**config.mk**
```make
export PLATFORM = ihp-sg13g2
export DESIGN_NAME = riscv_em_ppreg
export DESIGN_NICKNAME = d
export VERILOG_FILES = /design/src/rtl/riscv_em_ppreg_pkg.sv /design/src/rtl/riscv_em_ppreg_store_align.sv /design/src/rtl/riscv_em_ppreg.sv
export SDC_FILE = /design/constraint.sdc
export NUM_CORES = 1
export LEC_CHECK = 0
export ABC_AREA = 0
export BUFFER_PORTS_ARGS = -buffer_cell sg13g2_buf_2
export CAP_MARGIN = 20
export CELL_PAD_IN_SITES_DETAIL_PLACEMENT = 0
export CELL_PAD_IN_SITES_GLOBAL_PLACEMENT = 1
export CORE_AREA = 18 18 229 441
export CTS_BUF_LIST = sg13g2_buf_4
export CTS_CLUSTER_SIZE = 8
export DETAILED_ROUTE_END_ITERATION = 8
export DIE_AREA = 0 0 247 459
export PLACE_DENSITY = 0.7
export SYNTH_ARGS = -nofsm -noshare
export SYNTH_HDL_FRONTEND = slang
export SYNTH_SLANG_ARGS = --single-unit
```
**constraint.sdc**
```tcl
create_clock -name i_riscv_em_clk -period 8.7 [get_ports i_riscv_em_clk]
set_clock_uncertainty 0.15 [all_clocks]
set_input_delay 0.435 -clock i_riscv_em_clk [delete_from_list [all_inputs] [get_ports i_riscv_em_clk]]
set_output_delay 0.435 -clock i_riscv_em_clk [all_outputs]
set_load 0.02 [all_outputs]
```
**src/rtl/riscv_em_ppreg_pkg.sv**
```systemverilog
// Shared definitions for the execute/memory pipeline register:
// store-size encodings, mcause codes, the stage record and exception encoding.
package riscv_em_ppreg_pkg;

  localparam logic [1:0] SZ_B = 2'b00;
  localparam logic [1:0] SZ_H = 2'b01;
  localparam logic [1:0] SZ_W = 2'b10;
  localparam logic [1:0] SZ_D = 2'b11;

  localparam logic [3:0] CAUSE_INST_MISALIGN  = 4'd0;
  localparam logic [3:0] CAUSE_LOAD_MISALIGN  = 4'd4;
  localparam logic [3:0] CAUSE_STORE_MISALIGN = 4'd6;

  typedef struct packed {
    logic        valid;
    logic [3:0]  cause;
  } exc_t;

  typedef struct packed {
    logic        valid;
    logic [63:0] pc;
    logic [63:0] result;
    logic [63:0] dcache_addr;
    logic [63:0] csrwritedata;
    logic [63:0] wdata;
    logic [7:0]  byte_en;
    logic        memw;
    logic        memr;
    logic        regw;
    logic [2:0]  memext;
    logic [4:0]  rdaddr;
    logic [2:0]  resultsrc;
    logic        exc_valid;
    logic [3:0]  exc_cause;
  } em_reg_t;

  // Instruction misalignment outranks load, which outranks store.
  function automatic exc_t exc_encode(input logic inst_mis, input logic load_mis,
                                      input logic store_mis);
    exc_t e;
    e.valid = inst_mis | load_mis | store_mis;
    if (inst_mis) begin
      e.cause = CAUSE_INST_MISALIGN;
    end else if (load_mis) begin
      e.cause = CAUSE_LOAD_MISALIGN;
    end else if (store_mis) begin
      e.cause = CAUSE_STORE_MISALIGN;
    end else begin
      e.cause = 4'd0;
    end
    return e;
  endfunction

endpackage

```
**src/rtl/riscv_em_ppreg_store_align.sv**
```systemverilog
// Store lane alignment: replicates store data across the 64-bit bus and
// produces the byte strobes for the addressed lanes.
module riscv_store_align
  import riscv_em_ppreg_pkg::*;
(
  input  logic [2:0]  addr_i,
  input  logic [1:0]  storesrc_i,
  input  logic [63:0] data_i,
  output logic [63:0] wdata_o,
  output logic [7:0]  byte_en_o
);

  // Replicate the sized operand and shift the strobe to its naturally aligned lane.
  always_comb begin
    wdata_o   = 64'd0;
    byte_en_o = 8'h00;
    case (storesrc_i)
      SZ_B: begin
        wdata_o   = {8{data_i[7:0]}};
        byte_en_o = 8'h01 << addr_i;
      end
      SZ_H: begin
        wdata_o   = {4{data_i[15:0]}};
        byte_en_o = 8'h03 << {addr_i[2:1], 1'b0};
      end
      SZ_W: begin
        wdata_o   = {2{data_i[31:0]}};
        byte_en_o = 8'h0F << {addr_i[2], 2'b00};
      end
      SZ_D: begin
        wdata_o   = data_i;
        byte_en_o = 8'hFF;
      end
      default: begin
        wdata_o   = 64'd0;
        byte_en_o = 8'h00;
      end
    endcase
  end

endmodule

```
**src/rtl/riscv_em_ppreg.sv**
```systemverilog
// Execute-to-memory pipeline register with store alignment, misalignment
// exception qualification, stall-hold and (deferred) flush-to-bubble.
module riscv_em_ppreg
  import riscv_em_ppreg_pkg::*;
#(
  parameter int XLEN = 64
) (
  input  logic            i_riscv_em_clk,
  input  logic            i_riscv_em_rst,
  input  logic            i_riscv_em_globstall,
  input  logic            i_riscv_em_flush,
  input  logic            i_riscv_em_valid,
  input  logic [XLEN-1:0] i_riscv_em_pc,
  input  logic [XLEN-1:0] i_riscv_em_result,
  input  logic [XLEN-1:0] i_riscv_em_dcache_addr,
  input  logic [XLEN-1:0] i_riscv_em_store_data,
  input  logic            i_riscv_em_memw,
  input  logic            i_riscv_em_memr,
  input  logic [1:0]      i_riscv_em_storesrc,
  input  logic [2:0]      i_riscv_em_memext,
  input  logic            i_riscv_em_regw,
  input  logic [4:0]      i_riscv_em_rdaddr,
  input  logic [2:0]      i_riscv_em_resultsrc,
  input  logic [XLEN-1:0] i_riscv_em_csrwritedata,
  input  logic            i_riscv_em_inst_misaligned,
  input  logic            i_riscv_em_load_misaligned,
  input  logic            i_riscv_em_store_misaligned,
  output logic            o_riscv_em_valid,
  output logic [XLEN-1:0] o_riscv_em_pc,
  output logic [XLEN-1:0] o_riscv_em_result,
  output logic [XLEN-1:0] o_riscv_em_dcache_addr,
  output logic [XLEN-1:0] o_riscv_em_csrwritedata,
  output logic [XLEN-1:0] o_riscv_em_dcache_wdata,
  output logic [7:0]      o_riscv_em_byte_en,
  output logic            o_riscv_em_memw,
  output logic            o_riscv_em_memr,
  output logic            o_riscv_em_regw,
  output logic [2:0]      o_riscv_em_memext,
  output logic [4:0]      o_riscv_em_rdaddr,
  output logic [2:0]      o_riscv_em_resultsrc,
  output logic            o_riscv_em_exc_valid,
  output logic [3:0]      o_riscv_em_exc_cause
);

  em_reg_t     em_q, em_d;
  logic        flush_pend_q, flush_pend_d;
  exc_t        exc_s;
  logic [63:0] wdata_s;
  logic [7:0]  byte_en_s;

  riscv_store_align u_store_align (
    .addr_i     (i_riscv_em_dcache_addr[2:0]),
    .storesrc_i (i_riscv_em_storesrc),
    .data_i     (i_riscv_em_store_data),
    .wdata_o    (wdata_s),
    .byte_en_o  (byte_en_s)
  );

  // Next stage contents: bubble on (pending) flush, else qualified inputs.
  always_comb begin
    exc_s = exc_encode(i_riscv_em_inst_misaligned, i_riscv_em_load_misaligned,
                       i_riscv_em_store_misaligned);
    em_d  = '0;
    if (i_riscv_em_flush || flush_pend_q) begin
      em_d = '0;
    end else begin
      em_d.valid        = i_riscv_em_valid;
      em_d.pc           = i_riscv_em_pc;
      em_d.result       = i_riscv_em_result;
      em_d.dcache_addr  = i_riscv_em_dcache_addr;
      em_d.csrwritedata = i_riscv_em_csrwritedata;
      em_d.wdata        = wdata_s;
      em_d.memext       = i_riscv_em_memext;
      em_d.rdaddr       = i_riscv_em_rdaddr;
      em_d.resultsrc    = i_riscv_em_resultsrc;
      if (i_riscv_em_valid && exc_s.valid) begin
        em_d.exc_valid = 1'b1;
        em_d.exc_cause = exc_s.cause;
      end else if (i_riscv_em_valid) begin
        em_d.memw = i_riscv_em_memw;
        em_d.memr = i_riscv_em_memr;
        em_d.regw = i_riscv_em_regw;
      end else begin
        em_d.memw = 1'b0;
      end
      em_d.byte_en = em_d.memw ? byte_en_s : 8'h00;
    end
  end

  // A flush seen during a stall is remembered until the first free edge.
  always_comb begin
    if (i_riscv_em_globstall) begin
      flush_pend_d = flush_pend_q | i_riscv_em_flush;
    end else begin
      flush_pend_d = 1'b0;
    end
  end

  // Pending-flush flag.
  always_ff @(posedge i_riscv_em_clk or posedge i_riscv_em_rst) begin
    if (i_riscv_em_rst) begin
      flush_pend_q <= 1'b0;
    end else begin
      flush_pend_q <= flush_pend_d;
    end
  end

  // Stage register, held while globally stalled.
  always_ff @(posedge i_riscv_em_clk or posedge i_riscv_em_rst) begin
    if (i_riscv_em_rst) begin
      em_q <= '0;
    end else if (!i_riscv_em_globstall) begin
      em_q <= em_d;
    end else begin
      em_q <= em_q;
    end
  end

  assign o_riscv_em_valid        = em_q.valid;
  assign o_riscv_em_pc           = em_q.pc;
  assign o_riscv_em_result       = em_q.result;
  assign o_riscv_em_dcache_addr  = em_q.dcache_addr;
  assign o_riscv_em_csrwritedata = em_q.csrwritedata;
  assign o_riscv_em_dcache_wdata = em_q.wdata;
  assign o_riscv_em_byte_en      = em_q.byte_en;
  assign o_riscv_em_memw         = em_q.memw;
  assign o_riscv_em_memr         = em_q.memr;
  assign o_riscv_em_regw         = em_q.regw;
  assign o_riscv_em_memext       = em_q.memext;
  assign o_riscv_em_rdaddr       = em_q.rdaddr;
  assign o_riscv_em_resultsrc    = em_q.resultsrc;
  assign o_riscv_em_exc_valid    = em_q.exc_valid;
  assign o_riscv_em_exc_cause    = em_q.exc_cause;

endmodule

```
# --- Word-level counts from Yosys, hierarchy flattened ---
# Cells that the tools add are included.
# W data, S select, Z words.
totals:
  mem_count: 0
  latch_bits: 0
  wordCells: 41
  rom_bits: 0
  input_bits: 344
  regBits: 349
  ram_bits: 0
classes:
  n_mux: 13
  n_mul: 0
  reduce_logical: 3
  n_addsub: 0
  magnitude_cmp: 0
  shift: 3
  div: 0
  n_bitwise: 3
  n_eq_ne: 3
op_table:
  columns: ["cell", "count"]
  rows:
  - ["$mux W348", 1]
  - ["$pmux W64 S4", 1]
  - ["$pmux W8 S4", 1]
  - ["$mux W3", 5]
  - ["$mux W8", 1]
  - ["$shl A1 B3 Y8 const A", 1]
  - ["$shl A2 B3 Y8 const A", 1]
  - ["$shl A4 B3 Y8 const A", 1]
  - ["$mux W5", 1]
  - ["$eq A2 B2 Y1 const B", 2]
  - ["$or A1 B1 Y1", 3]
  - ["$eq A2 B1 Y1 const B", 1]
  - ["$logic_not A2 Y1", 1]
  - ["$mux W1", 2]
  - ["$mux W2", 1]
  - ["$logic_and A1 B1 Y1", 1]
  - ["$logic_or A1 B1 Y1", 1]

# --- Depth between registers and ports, before layout ---
depth:
  ltp_word: 7
  ltp_mapped: 7

# --- Hierarchy ---
# From an unflattened synthesis, not the netlist that was laid out.
unflattened:
  hier_cells: 1291
  hier_area_um2: 25675.7
modules_own_cells:
  columns: ["module", "n_inst", "area_each_um2", "cells_each", "seq_area_each_um2"]
  rows:
  - ["riscv_em_ppreg", 1, 23453.1, 1139, 16999.1]
  - ["riscv_store_align", 1, 2222.6, 152, 0.0]

# --- Worst setup path after synthesis ---
# No wires, ideal clock.
synth_timing:
  path_kind: "in2reg"
  start: "input port i_riscv_em_globstall"
  end: "register em_q, in the netlist o_riscv_em_byte_en[4]"
  stages: 6
  setup_ps: 128
  slack_ps: 7344
  arrival_ps: 1078
  path_cell_list: "buf_4 > nor3_2 > buf_8 > and4_1 > o21ai_1 > o21ai_1"
synth_rtl:
  columns: ["item", "line_no", "rtl"]
  rows:
  - ["from (decl)", "riscv_em_ppreg.sv:10", "input logic i_riscv_em_globstall,"]
  - ["to (signal assigned)", "riscv_em_ppreg.sv:113", "em_q <= em_d;"]
  - ["to (signal assigned)", "riscv_em_ppreg.sv:115", "em_q <= em_q;"]
  - ["to (decl)", "riscv_em_ppreg.sv:45", "em_reg_t em_q, em_d;"]

# --- Final worst setup path ---
layout_timing:
  start: "input port i_riscv_em_globstall"
  end: "register em_q, in the netlist o_riscv_em_csrwritedata[40]"
# No word-level cell between the ends.

==> flow_metrics.env <==
export IMPL_drc=0
export IMPL_detailedPlacementHpwl_mm=68.97
export IMPL_number_of_slew_limit_violations_in_the_final_report=0
export IMPL_area_of_the_core_sq_mm=0.08841
export IMPL_cells_after_synth=1282
export IMPL_wl_metal4_mm=4.075
export IMPL_ir_worst_vdd_mv=1.507
export IMPL_power_static_leakage_nw=3463
export IMPL_path_clk_slew_ps=50
export IMPL_grt_overflow_total=0
export IMPL_setup_slack_ps=6143
export IMPL_placementRows=111
export IMPL_grt_max_degree=9
export IMPL_total_neg_setup_slack_ps=0
export IMPL_flow_area_growth_from_synthesis_pct=48.60
export IMPL_seq_area_frac_synth=0.6696
export IMPL_cts_tree="built"
export IMPL_cts_root_to_sink_buffers=3
export IMPL_final_setup_viol_count=0
export IMPL_grt_first_pass_wirelength_mm=120.7
export IMPL_antenna_found_initial=0
export IMPL_port_buffer_count=689
export IMPL_route_detailed_wl_per_inst_microns=35.68
export IMPL_drtAntennaViolNets=0
export IMPL_fp_dieArea_sq_mm=0.1134
export IMPL_track_usage=0.09548
export IMPL_cts_setup_buffers=0
export IMPL_holdPathStages=3
export IMPL_hold_ws_ps=43.76
export IMPL_unrepaired_setup_endpoints_after_global_routing="false"
export IMPL_pins_over_their_fanout_limit=0
export IMPL_yosysTopAreaCell="sg13g2_dfrbpq_1"
export IMPL_gp_congestion=0.6858
export IMPL_drt_iter0_drc=949
export IMPL_tapCellCount=0
export IMPL_synth_yosys_warnings=1
export IMPL_layout_common_cells="sg13g2_buf_2, sg13g2_dfrbpq_1, sg13g2_inv_1"
export IMPL_wirelength_metal2_mm=43.82
export IMPL_max_slew_margin_rel=0.7718
export IMPL_first_global_vias=14430
export IMPL_ctsHtreeMaxLevel=3
export IMPL_synthTopCellsByArea="sg13g2_dfrbpq_1, sg13g2_a22oi_1, sg13g2_inv_1"
export IMPL_average_instance_area_after_synthesis_sq_um=19.81
export IMPL_die_h_microns=459
export IMPL_total_via_count_in_the_routed_design=14100
export IMPL_hold_path_class="input pin to register"
export IMPL_drt_first_pass_iters=5
export IMPL_worst_setup_path_start_kind="input pin"
export IMPL_worst_endpoint_arrival_ps=2720
export IMPL_wl_mm=86.44
export IMPL_power_density_mw_per_mm2=92.20
export IMPL_clk_root_buffer_cell="sg13g2_buf_4"
export IMPL_setup_worst_path_class="input pin to register"
export IMPL_insertion_delay_ps=440
export IMPL_timing_worst_slew_pin_value_ps=572.3
export IMPL_critPathCaptureType="register"
export IMPL_mostFrequentLayoutCell="sg13g2_buf_2"
export IMPL_io_pins=692
export IMPL_run_status="finished clean"
export IMPL_totalPowerFinal_mw=3.480
export IMPL_die_w_microns=247
export IMPL_r2r_worst_path_cells=9
export IMPL_final_hold_viol_count=0
export IMPL_worstPathRequired_ps=8870
export IMPL_period_needed_ps=2557
export IMPL_floorplan_initialDensity=0.2873
export IMPL_vias_per_cell=5.820
export IMPL_cts_sinks=347
export IMPL_nets=2734
export IMPL_final_layout_size_suffix_gt1_frac=0.3186
export IMPL_fin_crit_sh=0.2939
export IMPL_tritoncts_num_buffers=63
export IMPL_max_capacitance_violation_count=0
export IMPL_yosys_area_top_type_share=0.6696
export IMPL_synth_lib_cells_used_distinct=27
export IMPL_dr_max_layer_used="Metal4"
export IMPL_final_fill_count=5181
export IMPL_post_synth_instance_area_sq_mm=0.02540
export IMPL_fin_util=0.4269
export IMPL_metal3WireLength_mm=38.55
export IMPL_synth_seq_cells=347
export IMPL_diodes=0
export IMPL_dp_worst_setup_slack_ps=5946
export IMPL_worst_path_max_fanout=8
export IMPL_fmaxAchievable_mhz=391.1
[power breakdown]
group / internal (mW) / total (mW) / switching (mW)
sequential: 2.28 / 2.33 / 0.0431
combinational: 0.221 / 0.469 / 0.248
clock: 0.291 / 0.683 / 0.389
[synth_stat cells]
library cell     instances
sg13g2_buf_2            45
sg13g2_nor3_1           21
sg13g2_a21o_1           13
sg13g2_mux2_1           48
sg13g2_a22oi_1         309
sg13g2_nand2b_1          6
sg13g2_a21oi_1          11
sg13g2_inv_1           312
sg13g2_a221oi_1          3
sg13g2_nor3_2            1
sg13g2_nand3_1           2
sg13g2_or3_1             2
sg13g2_buf_1            52
sg13g2_nor2_1           30
sg13g2_nand2_1          27
sg13g2_buf_8             1
sg13g2_and2_1            1
sg13g2_nor2b_1           4
sg13g2_mux4_1            4
sg13g2_or2_1             1
sg13g2_tielo             1
sg13g2_dfrbpq_1        347
sg13g2_and3_1            1
sg13g2_buf_4             3
sg13g2_nand3b_1          1
sg13g2_and4_1            4
sg13g2_o21ai_1          32
[layer usage]
metal   track usage  vias to the layer above
Metal2       0.2379                     6823
Metal1            -                     6861
Metal3       0.1477                      418
Metal5            0                        -
Metal4     0.006470                        0
[critical path, stage by stage]
cell	delay (ps)
sg13g2_dlygate4sd3_1	350
sg13g2_buf_2	120
sg13g2_buf_1	150
sg13g2_buf_1	170
sg13g2_buf_1	190
sg13g2_buf_1	190
sg13g2_buf_1	190
sg13g2_buf_1	190
sg13g2_buf_1	200
sg13g2_buf_1	180
sg13g2_buf_1	190
sg13g2_a22oi_1	120
sg13g2_inv_1	50
[worst paths after layout]
kind / slack (ps) / endpoint / from
max: 6140 / o_riscv_em_csrwritedata[40] / i_riscv_em_globstall
min: 40 / o_riscv_em_rdaddr[4] / i_riscv_em_rdaddr[4]
max reg2reg: 6620 / o_riscv_em_csrwritedata[40] / flush_pend_q
min reg2reg: 150 / o_riscv_em_exc_valid / o_riscv_em_exc_valid
max in group asynchronous: 6430 / o_riscv_em_csrwritedata[35] / i_riscv_em_rst
min in group asynchronous: 150 / o_riscv_em_result[21] / i_riscv_em_rst
[state kept, by name, indices dropped and copies added (netlist names)]
signal and cells:
o_riscv_em_memw 1, o_riscv_em_dcache_addr 64, o_riscv_em_valid 1, o_riscv_em_pc 64
flush_pend_q 1, o_riscv_em_memext 3, o_riscv_em_byte_en 8, o_riscv_em_csrwritedata 64
o_riscv_em_dcache_wdata 64, o_riscv_em_exc_valid 1, o_riscv_em_regw 1, o_riscv_em_resultsrc 3
o_riscv_em_memr 1, o_riscv_em_result 64, o_riscv_em_exc_cause 2, o_riscv_em_rdaddr 5
[area by class of cell]
type	instances	area (sq um)	area share
tie	2	14.52	0.0003846
inverter	312	1698	0.04500
clock buffer	65	943.5	0.02500
timing repair buffer	1143	12030	0.3188
sequential	347	17000	0.4504
clock inverter	33	214.1	0.005673
multi-input combinational	521	5842	0.1548
[cells by family (layout without fill, tap and decap cells)]
group,count (synthesis),after routing,synth area share
flip-flops,347,347,0.6696
other,1,2,0.0002859
multiplexers,52,52,0.04031
buffers and inverters,413,1553,0.1005
AO/OA/AOI/OAI,368,368,0.1556
AND/OR/NAND/NOR,101,101,0.03373
[per-stage QoR]
stage	instances	area, sq um
6_report	2423	37740
4_1_cts	2387	37160
3_3_place_gp	2051	32110
5_1_grt	2423	37740
2_1_floorplan	1283	25410
3_5_place_dp	2051	32110
[timing repair]
item | in CTS | in global routing
resized for setup | 0 | 0
hold buffers | 238 | 36
endpoints found under the hold margin | 238 | 37
Note: power is estimated with default switching activity, not from simulation.
